<file path="src/rtl/vector_seq_divider_if.sv">
// Request/response bundle for vector_seq_divider.
// DIV_ZERO_FLAG_EN adds the per-element divide-by-zero flag (dz_flag).
interface vector_seq_divider_if #(parameter int WIDTH = 32);
  logic [WIDTH-1:0] operand_a;
  logic [WIDTH-1:0] operand_b;
  logic [1:0]       precision;
  logic [1:0]       opcode;
  logic             in_valid;
  logic             in_ready;
  logic [WIDTH-1:0] result;
  logic             out_valid;
  logic             out_ready;
`ifdef DIV_ZERO_FLAG_EN
  logic [3:0]       dz_flag;

  modport master (output operand_a, operand_b, precision, opcode, in_valid, out_ready,
                  input  in_ready, result, out_valid, dz_flag);
  modport slave  (input  operand_a, operand_b, precision, opcode, in_valid, out_ready,
                  output in_ready, result, out_valid, dz_flag);
`else
  modport master (output operand_a, operand_b, precision, opcode, in_valid, out_ready,
                  input  in_ready, result, out_valid);
  modport slave  (input  operand_a, operand_b, precision, opcode, in_valid, out_ready,
                  output in_ready, result, out_valid);
`endif
endinterface

</file>
<file path="src/rtl/vector_seq_divider.sv">
// Iterative restoring SIMD divider: 4x8 / 2x16 / 1x32 elements, quotient or remainder.
// Optional feature macro: DIV_ZERO_FLAG_EN (adds bus.dz_flag).
module vsd_sub_lane (
  input  logic [7:0] a,
  input  logic [7:0] b,
  input  logic       bin,
  output logic [7:0] d,
  output logic       bout
);
  assign {bout, d} = {1'b0, a} - {1'b0, b} - {8'd0, bin};
endmodule

module vector_seq_divider #(parameter int WIDTH = 32) (
  input  logic clk,
  input  logic rst,
  vector_seq_divider_if.slave bus
);
  localparam int NUM_LANES = WIDTH / 8;

  typedef enum logic [2:0] {IDLE, PREP, ITER, FIX, DONE} state_t;
  state_t state;

  logic [WIDTH-1:0] a_r, b_r, rem, dvd, dvs, q_fix, r_fix;
  logic [1:0]       prec, op;
  logic [4:0]       cnt;
  logic             fix_step;
  logic [3:0]       sa, sb, sa_n, sb_n, bz, ovf;

  function automatic logic [31:0] expand(input logic [1:0] p, input logic [3:0] m);
    case (p)
      2'b00:   expand = {{8{m[3]}}, {8{m[2]}}, {8{m[1]}}, {8{m[0]}}};
      2'b01:   expand = {{16{m[1]}}, {16{m[0]}}};
      default: expand = {32{m[0]}};
    endcase
  endfunction

  function automatic logic [3:0] msbs(input logic [31:0] x, input logic [1:0] p);
    case (p)
      2'b00:   msbs = {x[31], x[23], x[15], x[7]};
      2'b01:   msbs = {2'b00, x[31], x[15]};
      default: msbs = {3'b000, x[31]};
    endcase
  endfunction

  function automatic logic [31:0] neg_sel(input logic [31:0] x, input logic [1:0] p,
                                          input logic [3:0] m);
    logic [31:0] r;
    r = x;
    case (p)
      2'b00:   for (int e = 0; e < 4; e++) if (m[e]) r[e*8 +: 8] = -x[e*8 +: 8];
      2'b01:   for (int e = 0; e < 2; e++) if (m[e]) r[e*16 +: 16] = -x[e*16 +: 16];
      default: if (m[0]) r = -x;
    endcase
    return r;
  endfunction

  function automatic logic [3:0] eq_mask(input logic [31:0] x, input logic [31:0] pat,
                                         input logic [1:0] p);
    logic [3:0] m;
    m = '0;
    case (p)
      2'b00:   for (int e = 0; e < 4; e++) m[e] = (x[e*8 +: 8] == pat[e*8 +: 8]);
      2'b01:   for (int e = 0; e < 2; e++) m[e] = (x[e*16 +: 16] == pat[e*16 +: 16]);
      default: m[0] = (x == pat);
    endcase
    return m;
  endfunction

  // Segmented shift: each element shifts independently; top[k] is the byte holding
  // the MSB of the element that byte k belongs to.
  logic [NUM_LANES-1:0]      start, bout, qbit;
  logic [NUM_LANES-1:0][1:0] top;
  logic [WIDTH-1:0]          rem_sh, dvd_sh, diff, rem_nx, dvd_nx;

  always_comb begin
    case (prec)
      2'b00:   start = 4'b1111;
      2'b01:   start = 4'b0101;
      default: start = 4'b0001;
    endcase
    rem_sh = {rem[WIDTH-2:0], 1'b0};
    dvd_sh = {dvd[WIDTH-2:0], 1'b0};
    for (int k = 0; k < NUM_LANES; k++) begin
      logic [1:0] tk;
      tk = 2'(k);
      case (prec)
        2'b00:   top[k] = tk;
        2'b01:   top[k] = {tk[1], 1'b1};
        default: top[k] = 2'b11;
      endcase
      if (start[k]) begin
        rem_sh[k*8] = dvd[{top[k], 3'b111}];
        dvd_sh[k*8] = 1'b0;
      end
    end
  end

  for (genvar k = 0; k < NUM_LANES; k++) begin : g_lane
    logic bi, bo;
    if (k == 0) begin : g_first
      assign bi = 1'b0;
    end else begin : g_chain
      assign bi = start[k] ? 1'b0 : g_lane[k-1].bo;
    end
    vsd_sub_lane u_sub (.a(rem_sh[k*8 +: 8]), .b(dvs[k*8 +: 8]), .bin(bi),
                        .d(diff[k*8 +: 8]), .bout(bo));
    assign bout[k] = bo;
  end

  // A 1 shifted out of the remainder MSB means the shifted value exceeds any divisor.
  always_comb begin
    rem_nx = rem_sh;
    dvd_nx = dvd_sh;
    for (int k = 0; k < NUM_LANES; k++) begin
      qbit[k] = rem[{top[k], 3'b111}] | ~bout[top[k]];
      if (qbit[k]) rem_nx[k*8 +: 8] = diff[k*8 +: 8];
      if (start[k]) dvd_nx[k*8] = qbit[k];
    end
  end

  logic [31:0] minneg, em_z, em_o, q_fin, r_fin, res_fin;
  always_comb begin
    sa_n = op[0] ? 4'b0 : msbs(a_r, prec);
    sb_n = op[0] ? 4'b0 : msbs(b_r, prec);
    case (prec)
      2'b00:   minneg = 32'h8080_8080;
      2'b01:   minneg = 32'h8000_8000;
      default: minneg = 32'h8000_0000;
    endcase
    bz      = eq_mask(b_r, 32'h0, prec);
    ovf     = op[0] ? 4'b0 : (eq_mask(a_r, minneg, prec) & eq_mask(b_r, 32'hFFFF_FFFF, prec));
    em_z    = expand(prec, bz);
    em_o    = expand(prec, ovf);
    q_fin   = (q_fix & ~em_z & ~em_o) | em_z | (a_r & em_o);
    r_fin   = (r_fix & ~em_z & ~em_o) | (a_r & em_z);
    res_fin = op[1] ? r_fin : q_fin;
  end

  always_ff @(posedge clk) begin
    if (rst) begin
      state         <= IDLE;
      bus.in_ready  <= 1'b1;
      bus.out_valid <= 1'b0;
      bus.result    <= '0;
`ifdef DIV_ZERO_FLAG_EN
      bus.dz_flag   <= '0;
`endif
      a_r <= '0; b_r <= '0; rem <= '0; dvd <= '0; dvs <= '0;
      q_fix <= '0; r_fix <= '0; prec <= '0; op <= '0;
      cnt <= '0; fix_step <= 1'b0; sa <= '0; sb <= '0;
    end else begin
      case (state)
        IDLE: if (bus.in_valid) begin
          a_r          <= bus.operand_a;
          b_r          <= bus.operand_b;
          prec         <= (bus.precision == 2'b11) ? 2'b10 : bus.precision;
          op           <= bus.opcode;
          bus.in_ready <= 1'b0;
          state        <= PREP;
        end
        PREP: begin
          sa    <= sa_n;
          sb    <= sb_n;
          dvd   <= neg_sel(a_r, prec, sa_n);
          dvs   <= neg_sel(b_r, prec, sb_n);
          rem   <= '0;
          cnt   <= (prec == 2'b00) ? 5'd7 : (prec == 2'b01) ? 5'd15 : 5'd31;
          state <= ITER;
        end
        ITER: begin
          rem <= rem_nx;
          dvd <= dvd_nx;
          if (cnt == 5'd0) begin
            fix_step <= 1'b0;
            state    <= FIX;
          end else begin
            cnt <= cnt - 5'd1;
          end
        end
        // Two cycles: sign-correct, then select and apply special-case overrides.
        FIX: if (!fix_step) begin
          q_fix    <= neg_sel(dvd, prec, sa ^ sb);
          r_fix    <= neg_sel(rem, prec, sa);
          fix_step <= 1'b1;
        end else begin
          bus.result    <= res_fin;
          bus.out_valid <= 1'b1;
`ifdef DIV_ZERO_FLAG_EN
          bus.dz_flag   <= bz;
`endif
          state         <= DONE;
        end
        DONE: if (bus.out_ready) begin
          bus.out_valid <= 1'b0;
          bus.in_ready  <= 1'b1;
          state         <= IDLE;
        end
        default: state <= IDLE;
      endcase
    end
  end
endmodule

</file>
<file path="src/flat_wrapper.sv">
// flat-port wrapper written by rule: the top's interface ports become plain ports
module vector_seq_divider_flat 
#(parameter int WIDTH = 32)
  (clk, rst, bus_operand_a, bus_operand_b, bus_precision, bus_opcode, bus_in_valid, bus_out_ready, bus_in_ready, bus_result, bus_out_valid);
  vector_seq_divider_if #(.WIDTH(WIDTH)) bus_i ();
  input  logic clk;
  input  logic rst;
  input wire logic [$bits(bus_i.operand_a)-1:0] bus_operand_a;
  input wire logic [$bits(bus_i.operand_b)-1:0] bus_operand_b;
  input wire logic [$bits(bus_i.precision)-1:0] bus_precision;
  input wire logic [$bits(bus_i.opcode)-1:0] bus_opcode;
  input wire logic [$bits(bus_i.in_valid)-1:0] bus_in_valid;
  input wire logic [$bits(bus_i.out_ready)-1:0] bus_out_ready;
  output wire logic [$bits(bus_i.in_ready)-1:0] bus_in_ready;
  output wire logic [$bits(bus_i.result)-1:0] bus_result;
  output wire logic [$bits(bus_i.out_valid)-1:0] bus_out_valid;
  assign bus_i.operand_a = bus_operand_a;
  assign bus_i.operand_b = bus_operand_b;
  assign bus_i.precision = bus_precision;
  assign bus_i.opcode = bus_opcode;
  assign bus_i.in_valid = bus_in_valid;
  assign bus_i.out_ready = bus_out_ready;
  assign bus_in_ready = bus_i.in_ready;
  assign bus_result = bus_i.result;
  assign bus_out_valid = bus_i.out_valid;
  vector_seq_divider #(.WIDTH(WIDTH)) u_core (.clk(clk), .rst(rst), .bus(bus_i));
endmodule
</file>
<file path="config.mk">
export PLATFORM = asap7
export DESIGN_NAME = vector_seq_divider_flat
export DESIGN_NICKNAME = d
export VERILOG_FILES = /design/src/rtl/vector_seq_divider_if.sv /design/src/rtl/vector_seq_divider.sv /design/src/flat_wrapper.sv
export SDC_FILE = /design/constraint.sdc
export NUM_CORES = 1
export LEC_CHECK = 0
export BUFFER_PORTS_ARGS = -buffer_cell BUFx2_ASAP7_75t_R
export CAP_MARGIN = 10
export CORE_ASPECT_RATIO = 1.5
export CORE_UTILIZATION = 66
export CORNER = TC
export CTS_CLUSTER_DIAMETER = 15
export DETAILED_ROUTE_END_ITERATION = 6
export GPL_ROUTABILITY_DRIVEN = 0
export PLACE_DENSITY = 0.91
export SKIP_LAST_GASP = 1
export SYNTH_ARGS = -nofsm -noshare
export SYNTH_HDL_FRONTEND = slang
export SYNTH_SLANG_ARGS = --single-unit
</file>
<file path="constraint.sdc">
# times in ps, capacitances in fF
create_clock -name clk -period 2520 [get_ports clk]
set_clock_uncertainty 20 [all_clocks]
set_input_delay 252 -clock clk [delete_from_list [all_inputs] [get_ports clk]]
set_output_delay 252 -clock clk [all_outputs]
set_load 1 [all_outputs]
</file>
==> run summary, run 1 <==
H-tree depth: 1
VDD IR max: 0.642 mV
RSZ-0062 raised after global routing: false
Post-synthesis sequential area ratio: 28.2%
Clock share of power: 19.4%
Final Hold Fails: 0
Hpwl dp: 5.28 mm
Slew @ Worst Pin: 278 ps
Core area: 432 µm²
Power per Cell Area: 1690 mW/mm²
Mapped Area: 288 µm²
Max cap viols: 0
Root buf cell: BUFx8
Synth Instances: 2316
Max Fclk: 731 MHz
Initial Util: 66.8%
Syn Area/Cell: 0.125 µm²
First-pass GRT wire length: 10.8 mm
P_sw: 182 µW
Final setup fails: 0
Pleak: 270 nW
Critical R2R Launch: u_core.prec[1]
Logic pwr share: 45.6%
Yosys reg bits: 279
Setup TNS: 0 ps
Antenna-violating nets left: 0
Worst Hold End: u_core.q_fix[25]
Area grow syn2layout: 1.93%
Slew headroom: 13.2%
# nets final: 2324
Adder-cell area share of the yosys netlist: 1.25%
CTS Buffer Depth: 3
Sw Share: 36.7%
CTS tree: built
Tcrit/Tclk final: 54.3%
Kind of start point of the critical path: flop
WS Path Type: reg -> reg
XOR/XNOR Fraction of Synth Area: 11.9%
Antenna Cells: 0
GRT Overall Usage: 16.1%
Worst path required time: 2574 ps
Yosys cell types: 48
Clock slew at the register clock pins of the worst setup and hold paths: 21 ps
Die Height: 27.6 µm
Post-Place Cell Area: 287 µm²
RR Endpoint: u_core.rem[2]
M2 WL: 1.91 mm
Total power: 496 µW
Postcts setup bufs: 0
FF-to-FF path depth: 36
Drt first pass iters: 5
Status: complete, no violations
Post-cts gate resize count: 0
Hold_buf cts: 0
Internal power: 314 µW
Reg2Reg Setup Slack: 1151 ps
Post-route insts no fill: 2442
Final Max Slew Viols: 0
Fin area: 294 µm²
Hold Crit Start: u_core.q_fix[25]
Post-synthesis compound-gate area fraction: 30.1%
HP Class: reg -> reg
Slowest cell delay on critical path: 109 ps
Grt ovf: 0
Final worst slack: 1151 ps
Port buffer count: 105
M4 WL: 933 µm
WHS Path Cells: 1
Simple-Gate Fraction of Synth Area: 20.7%
CP Capture Type: flop
Share of layout cells above drive strength 1: 36.4%
Sequential share of power: 34.9%
Row cnt: 94
Layout fillers: 2097
Vias per inst: 9.04
Commonest non-fill, non-tap cells in the layout: 278 x DFFHQNx1, 275 x AO21x1, 189 x OA211x2
Vias in the first global route: 20038
Worst-Skew Late Latency: 93 ps
Synth Net Count: 2396
Dpl cells: 2414
Post-route DRC violation count: 0
Critical path fanouts, max: 39
Num ports: 106
DP Worst Slack: 1180 ps
Largest net degree at the start of global routing: 119
Top FF cell, synth: DFFHQNx1
Yosys warns: 1
Via count: 22082
Largest family of logic cells by synthesized area: compound AO/OA/AOI/OAI gates
Clock Sink Count: 279
WL M3: 3.81 mm
Die area: 526 µm²
Final worst path period need: 1369 ps
Wirelength per Cell: 2.96 µm
Chip width: 19.1 µm
Total CTS buffers: 16
Async S/R FF share, synth: 0%
CP arrival: 1423 ps
DRT Wirelength: 7.24 mm
Crit-path most repeated cell: FAx1
Commonest non-fill, non-tap cell in the layout: DFFHQNx1
Starting DRT DRC Count: 785
CP max-delay cell: DFFHQNx2
worst max path at each step:
stage / startpoint / endpoint / slack (ps)
after floorplan: u_core.prec[1] / u_core.rem[15] / 1324
after global placement: u_core.prec[1] / u_core.rem[2] / 1205
after detailed placement: u_core.prec[1] / u_core.rem[2] / 1180
after CTS: u_core.prec[1] / u_core.rem[2] / 1171
after global routing: u_core.prec[1] / u_core.rem[2] / 1125
final: u_core.prec[1] / u_core.rem[2] / 1151
Yosys cell counts, drive strengths merged (2+ instances only):
master	count	area, µm²
AND2	102	8.98
AND3	93	8.16
AND4	36	3.72
AND5	21	2.80
AO21	275	24.1
AO211	3	0.700
AO22	9	1.18
AO221	54	7.87
AO31	4	0.933
AO32	45	5.25
AOI21	24	2.80
AOI211	9	1.57
AOI22	8	1.17
AOI221	5	1.02
BUF	209	15.6
DFFHQN	279	81.4
FA	8	1.63
INV	163	7.13
MAJ	15	1.97
NAND2	140	12.3
NAND3	5	0.802
NOR2	79	6.91
NOR3	6	0.962
OA21	68	6.94
OA211	189	22.0
OA22	10	1.46
OA31	2	0.437
OA33	5	0.729
OAI21	41	4.78
OAI22	23	3.35
OR2	49	4.29
OR3	106	9.30
OR4	14	1.43
XNOR2	145	23.3
XOR2	69	11.1
kinds of logic after synthesis:
group / count (synthesis)
DFF: 279
xor gates and xnor gates: 214
and+or+nand+nor: 651
AOI/OAI and AO/OA: 777
buffers and inverters: 372
adders and majority gates: 23
metrics by stage:
step,hold slack [ps],utilization [%]
2_1_floorplan,35.5,-
3_3_place_gp,37.8,66.6
3_5_place_dp,38.1,66.6
4_1_cts,38.4,68.1
5_1_grt,39.4,68.1
6_report,37.5,68.1
power by group through the flow:
stage               Sequential (mW)  Clock (mW)  Combinational, mW
floorplan                     0.165           0              0.213
global placement              0.177           0              0.218
detailed placement            0.177           0              0.222
CTS                           0.173      0.0957              0.222
global route                  0.174      0.0993              0.232
finish                        0.173      0.0964              0.226
sequential cells by signal (all words and copies together) (netlist names):
register,count
u_core.a_r,32
u_core.b_r,32
u_core.bus.result,32
u_core.dvd,32
u_core.dvs,32
u_core.q_fix,32
u_core.r_fix,32
u_core.rem,32
u_core.cnt,5
u_core.sa,4
u_core.sb,4
u_core.state,3
u_core.op,2
u_core.prec,2
u_core.bus.in_ready,1
u_core.bus.out_valid,1
u_core.fix_step,1
final cells by class:
cell class	count	area, µm²	area share [%]
clock buffer	22	5.53	1.88
clock inverter	6	1.08	0.367
inverter	163	7.19	2.44
multi-input combinational	1665	184	62.7
sequential	279	81.4	27.7
tap	188	5.48	1.86
timing repair buffer	119	9.00	3.06
per-layer routing:
metal  up-vias  track usage [%]  share of wire [%]
M7           -           0.0212                  0
M3        1955             36.2                 53
M1        8075                -                  -
M2       11707             30.3                 26
M6           2                0                  0
M5           2             8.04                8.0
M4         341             3.23                 13
critical path, delay by kind of cell (launching register included):
| kind | cells | cell delay, ps |
|---|---|---|
| buf+inv | 4 | 126 |
| simple gates | 13 | 449 |
| flops | 1 | 109 |
| compound gates | 11 | 358 |
| fa+ha+maj | 8 | 271 |
No activity file was read; power rests on OpenSTA's default activity.
==> run 2, diff against run 1 <==
- CORE_UTILIZATION: 66 -> 57
- PLACE_DENSITY: 0.91 -> 0.84
- clock period: 2520 -> 1230 ps (I/O delays scaled with it)
==> run 2 against run 1 <==
  * Via count is 1.2% higher
  * Setup slack worse by 1100 ps
  * Combinational power up 110%
  * Register-to-register slack worse by 1100 ps
  * Largest power group unchanged
  * Die area rose by 14%
  * Non-clock buffer count increased by 12
  * Critical path depth increased by 1
  * Final area rose by 0.36%
  * Sequential power is 110% higher
  * First-iteration DRC count is 7.0% higher
  * Count of clock-buffer cells in the layout rose by 3
==> run summary, run 2 (synthesized netlist as in run 1, its figures left out) <==
DRT Wirelength: 7.40 mm (was 7.24 mm)
CTS Buffer Depth: 3 (unchanged)
Drt first pass iters: 5 (unchanged)
M4 WL: 937 µm (was 933 µm)
Max cap viols: 0 (unchanged)
Num ports: 106 (unchanged)
Critical path fanouts, max: 5 (was 39)
Register Area: 81.4 µm² (unchanged)
Sw Share: 36.6% (was 36.7%)
Vias per inst: 9.06 (was 9.04)
Dpl cells: 2432 (was 2414)
Wirelength per Cell: 3.00 µm (was 2.96 µm)
Initial Util: 57.8% (was 66.8%)
Die area: 602 µm² (was 526 µm²)
Clock share of power: 18.7% (was 19.4%)
Clock Sink Count: 279 (unchanged)
Largest net degree at the start of global routing: 116 (was 119)
Worst path required time: 1290 ps (was 2574 ps)
Logic pwr share: 46.3% (was 45.6%)
Pleak: 271 nW (was 270 nW)
Slew @ Worst Pin: 259 ps (was 278 ps)
CTS tree: built (unchanged)
Crit-path most repeated cell: FAx1 (unchanged)
First-pass GRT wire length: 10.9 mm (was 10.8 mm)
CP delay by family, top: compound AO/OA/AOI/OAI gates (was simple AND/OR/NAND/NOR gates)
Final worst path period need: 1198 ps (was 1369 ps)
Kind of start point of the critical path: flop (unchanged)
Antenna Cells: 0 (unchanged)
Share of layout cells above drive strength 1: 36.8% (was 36.4%)
Core area: 499 µm² (was 432 µm²)
# nets final: 2337 (was 2324)
Hpwl dp: 5.45 mm (was 5.28 mm)
Grt ovf: 0 (unchanged)
Power per Cell Area: 3450 mW/mm² (was 1690 mW/mm²)
HP Class: reg -> reg (unchanged)
VDD IR max: 1.26 mV (was 0.642 mV)
Root buf cell: BUFx8 (unchanged)
Vias in the first global route: 20030 (was 20038)
P_sw: 372 µW (was 182 µW)
Row cnt: 101 (was 94)
Commonest non-fill, non-tap cell in the layout: DFFHQNx1 (unchanged)
Final Hold Fails: 0 (unchanged)
Internal power: 645 µW (was 314 µW)
Tcrit/Tclk final: 97.4% (was 54.3%)
Antenna-violating nets left: 0 (unchanged)
Buf/Inv on CP: 5 (was 4)
WS Path Type: reg -> reg (unchanged)
Post-route DRC violation count: 0 (unchanged)
Max Fclk: 835 MHz (was 731 MHz)
Area grow syn2layout: 2.29% (was 1.93%)
Worst-Skew Late Latency: 92 ps (was 93 ps)
Clock slew at the register clock pins of the worst setup and hold paths: 17 ps (was 21 ps)
Total CTS buffers: 16 (unchanged)
WL M3: 3.91 mm (was 3.81 mm)
Setup TNS: 0 ps (unchanged)
Final Max Slew Viols: 0 (unchanged)
H-tree depth: 1 (unchanged)
Sequential share of power: 34.9% (about the same)
Area of the multi-input gates: 185 µm² (was 184 µm²)
Port buffer count: 105 (unchanged)
Status: complete, no violations (unchanged)
Chip width: 20.4 µm (was 19.1 µm)
Die Height: 29.6 µm (was 27.6 µm)
GRT Overall Usage: 14.3% (was 16.1%)
M2 WL: 2.02 mm (was 1.91 mm)
Starting DRT DRC Count: 840 (was 785)
Final setup fails: 0 (unchanged)
CP max-delay cell: DFFHQNx1 (was DFFHQNx2)
Slowest cell delay on critical path: 65 ps (was 109 ps)
Via count: 22349 (was 22082)
CP Capture Type: flop (unchanged)
Slew headroom: 19.2% (was 13.2%)
Layout fillers: 2466 (was 2097)
Post-route insts no fill: 2468 (was 2442)
Commonest non-fill, non-tap cells in the layout: 278 x DFFHQNx1, 274 x AO21x1, 189 x OA211x2 (was 278 x DFFHQNx1, 275 x AO21x1, 189 x OA211x2)
CP arrival: 1259 ps (was 1423 ps)
[run 2: worst reg2reg max path, delay by kind of cell (launching register included)]
| kind | cells | stage delay, ps |
|---|---|---|
| AND/OR/NAND/NOR | 11 | 337 |
| flip-flops | 1 | 65 |
| adder cells (fa/ha/maj) | 8 | 285 |
| buffers and inverters | 5 | 108 |
| XOR/XNOR | 1 | 34 |
| AO/OA/AOI/OAI | 12 | 342 |
[run 2: area by class of cell]
type	count	area share (%)
Multi-Input combinational cell	1666	62.6
Sequential cell	279	27.6
Timing Repair Buffer	131	3.38
Inverter	163	2.44
Tap cell	202	2.00
Clock buffer	25	1.90
Clock inverter	2	0.153
[run 2: what timing repair did]
item / 4_1_cts / 5_1_grt
setup buffers: 0 / 8
hold buffers: 0 / 0
resized for setup: 0 / 3
endpoints found under the setup margin: 0 / 31
[run 2: per-stage QoR]
stage	hold slack, ps	power, mW	util (%)	cell area [µm²]	worst slack [ps]
after floorplan	35.5	0.775	-	288	34.0
after global placement	38.6	0.812	57.7	288	25.4
after detailed placement	37.6	0.820	57.7	288	1.59
after CTS	38.7	1.00	58.9	294	1.42
after global routing	38.8	1.04	59.1	295	-6.85
final	39.2	1.02	59.1	295	31.8
[run 2: final timing paths]
kind         depth (start not counted)        startpoint  slack, ps               end
max                                 37    u_core.dvd[15]         32    u_core.rem[22]
min                                  1  u_core.q_fix[25]         39  u_core.q_fix[25]
max reg2reg                         37    u_core.dvd[15]         32    u_core.rem[22]
min reg2reg                          1  u_core.q_fix[25]         39  u_core.q_fix[25]
[run 2: per-layer routing]
| metal | vias up | share of wire [%] | GRT usage, % |
|---|---|---|---|
| M7 | - | 0 | 0 |
| M6 | 2 | 0 | 0 |
| M5 | 7 | 7.2 | 6.62 |
| M4 | 327 | 13 | 2.93 |
| M3 | 2048 | 53 | 32.5 |
| M2 | 11864 | 27 | 27.4 |
| M1 | 8101 | - | - |
[run 2: power by group through the flow]
| stage | registers, mW | clock network (mW) | logic (mW) |
|---|---|---|---|
| 2_1_floorplan | 0.338 | 0 | 0.437 |
| 3_3_place_gp | 0.363 | 0 | 0.449 |
| 3_5_place_dp | 0.364 | 0 | 0.456 |
| 4_1_cts | 0.355 | 0.189 | 0.457 |
| 5_1_grt | 0.357 | 0.197 | 0.483 |
| 6_report | 0.356 | 0.191 | 0.471 |
==> run 3, diff against run 2 <==
- CORE_UTILIZATION: 57 -> 63
- PLACE_DENSITY: 0.84 -> 0.88
- SLEW_MARGIN: unset -> 10
- clock period: 1230 -> 1360 ps (I/O delays scaled with it)
==> run 3 against run 2 <==
  * Die area is 8.8% lower
  * Critical path depth is 1 lower
  * Wire length is 1.4% lower
  * Setup slack better by 63 ps
  * Hold slack worse by 1.8 ps
  * Power is 9.1% lower
  * Count of clock-buffer cells in the layout is 2 lower
  * Final area is 0.20% lower
  * Sequential cell count stayed put
  * Non-clock buffer count is 12 lower
  * Combinational power is 11% lower
  * Maximum frequency is 5.3% lower
  * Critical endpoint is now u_core.rem[2]
==> run summary, run 3 (synthesized netlist as in run 1, its figures left out) <==
Root buf cell: BUFx8 (unchanged)
Register Area: 81.4 µm² (unchanged)
HP Class: reg -> reg (unchanged)
Slew @ Worst Pin: 300 ps (was 259 ps)
Wirelength per Cell: 2.99 µm (was 3.00 µm)
First-pass GRT wire length: 10.7 mm (was 10.9 mm)
Worst Hold Margin: 37.5 ps (was 39.2 ps)
CTS Buffer Depth: 3 (unchanged)
Post-cts gate resize count: 0 (unchanged)
Worst path required time: 1419 ps (was 1290 ps)
DRT Wirelength: 7.30 mm (was 7.40 mm)
Total CTS buffers: 16 (unchanged)
Vias in the first global route: 19686 (was 20030)
Commonest non-fill, non-tap cell in the layout: DFFHQNx1 (unchanged)
Internal power: 589 µW (was 645 µW)
Status: complete, no violations (unchanged)
Crit. path cell count: 36 (was 37)
Grt ovf: 0 (unchanged)
Clock slew at the register clock pins of the worst setup and hold paths: 18 ps (was 17 ps)
FF-to-FF path depth: 36 (was 37)
Antenna Cells: 0 (unchanged)
Pleak: 270 nW (was 271 nW)
Clock Sink Count: 279 (unchanged)
Vias per inst: 9.11 (was 9.06)
Via count: 22279 (was 22349)
Final worst path period need: 1265 ps (was 1198 ps)
Tcrit/Tclk final: 93.0% (was 97.4%)
Area of the multi-input gates: 184 µm² (was 185 µm²)
Starting DRT DRC Count: 755 (was 840)
Die area: 549 µm² (was 602 µm²)
Logic pwr share: 45.4% (was 46.3%)
Antenna-violating nets left: 0 (unchanged)
Die Height: 28.2 µm (was 29.6 µm)
CP delay by family, top: simple AND/OR/NAND/NOR gates (was compound AO/OA/AOI/OAI gates)
WS Path Type: reg -> reg (unchanged)
Crit-path most repeated cell: FAx1 (unchanged)
CP max-delay cell: OR4x1 (was DFFHQNx1)
Final setup fails: 0 (unchanged)
Area grow syn2layout: 2.09% (was 2.29%)
Kind of start point of the critical path: flop (unchanged)
Commonest non-fill, non-tap cells in the layout: 278 x DFFHQNx1, 275 x AO21x1, 189 x OA211x2 (was 278 x DFFHQNx1, 274 x AO21x1, 189 x OA211x2)
Drt first pass iters: 4 (was 5)
Slew headroom: 6.38% (was 19.2%)
CP Capture Type: flop (unchanged)
Sw Share: 36.3% (was 36.6%)
Post-Place Cell Area: 288 µm² (about the same)
GRT Overall Usage: 15.3% (was 14.3%)
Share of layout cells above drive strength 1: 36.4% (was 36.8%)
H-tree depth: 1 (unchanged)
Row cnt: 96 (was 101)
Worst-Skew Late Latency: 95 ps (was 92 ps)
RSZ-0062 raised after global routing: false
# nets final: 2324 (was 2337)
Port buffer count: 105 (unchanged)
CTS tree: built (unchanged)
Slowest cell delay on critical path: 72 ps (was 65 ps)
Chip width: 19.5 µm (was 20.4 µm)
WHS Path Cells: 1 (unchanged)
Initial Util: 63.8% (was 57.8%)
Num ports: 106 (unchanged)
Postcts setup bufs: 0 (unchanged)
Post-route DRC violation count: 0 (unchanged)
Power per Cell Area: 3140 mW/mm² (was 3450 mW/mm²)
Max Fclk: 791 MHz (was 835 MHz)
Layout fillers: 2267 (was 2466)
Final Hold Fails: 0 (unchanged)
Clock share of power: 19.9% (was 18.7%)
Hold_buf cts: 0 (unchanged)
Largest net degree at the start of global routing: 108 (was 116)
Fin area: 295 µm² (about the same)
VDD IR max: 1.30 mV (was 1.26 mV)
Sequential share of power: 34.6% (was 34.9%)
P_sw: 336 µW (was 372 µW)
Setup TNS: 0 ps (unchanged)
Hpwl dp: 5.33 mm (was 5.45 mm)
Max cap viols: 0 (unchanged)
Buf/Inv on CP: 3 (was 5)
Final Max Slew Viols: 0 (unchanged)
CP arrival: 1323 ps (was 1259 ps)
Critical path fanouts, max: 9 (was 5)
Core area: 452 µm² (was 499 µm²)
-- run 3: worst reg2reg max path, delay by kind of cell, from the launching register on --
family,cells,stage delay [ps]
buffers and inverters,3,58
DFF,1,72
and+or+nand+nor,14,482
adders and majority gates,8,274
AOI/OAI and AO/OA,11,347
-- run 3: final timing paths --
check / from / endpoint / slack [ps]
setup / recovery: u_core.dvd[7] / u_core.rem[2] / 95
hold / removal: u_core.q_fix[25] / u_core.q_fix[25] / 37
setup reg to reg: u_core.dvd[7] / u_core.rem[2] / 95
hold reg to reg: u_core.q_fix[25] / u_core.q_fix[25] / 37
-- run 3: through the flow --
step,setup slack [ps],std cells,total power [mW],utilization [%]
floorplan,164,2316,0.701,-
global placement,143,2418,0.733,63.6
detailed placement,121,2418,0.740,63.6
CTS,115,2445,0.916,65.1
global route,64.6,2445,0.941,65.1
finish,95.2,2445,0.926,65.1
-- run 3: cell type report --
class | instances | area share, %
multi-input cells | 1665 | 62.6
flip-flops and latches | 279 | 27.6
well taps | 192 | 1.90
repair buffers | 119 | 3.07
clock buffers | 23 | 2.04
clock inverters | 4 | 0.297
inverters | 163 | 2.44
-- run 3: routing by layer --
metal | track usage [%] | wire, µm | vias up
M1 | - | - | 8074
M2 | 29.7 | 2040 | 11939
M3 | 35.1 | 3890 | 1945
M4 | 2.29 | 871 | 305
M5 | 6.58 | 478 | 8
M6 | 0 | 1 | 8
M7 | 0.417 | 22 | -
-- run 3: power by group through the flow --
stage | clock network [mW] | registers, mW | logic, mW
floorplan | 0 | 0.306 | 0.395
global placement | 0 | 0.327 | 0.405
detailed placement | 0 | 0.328 | 0.412
CTS | 0.183 | 0.320 | 0.413
global route | 0.190 | 0.321 | 0.431
finish | 0.184 | 0.321 | 0.421
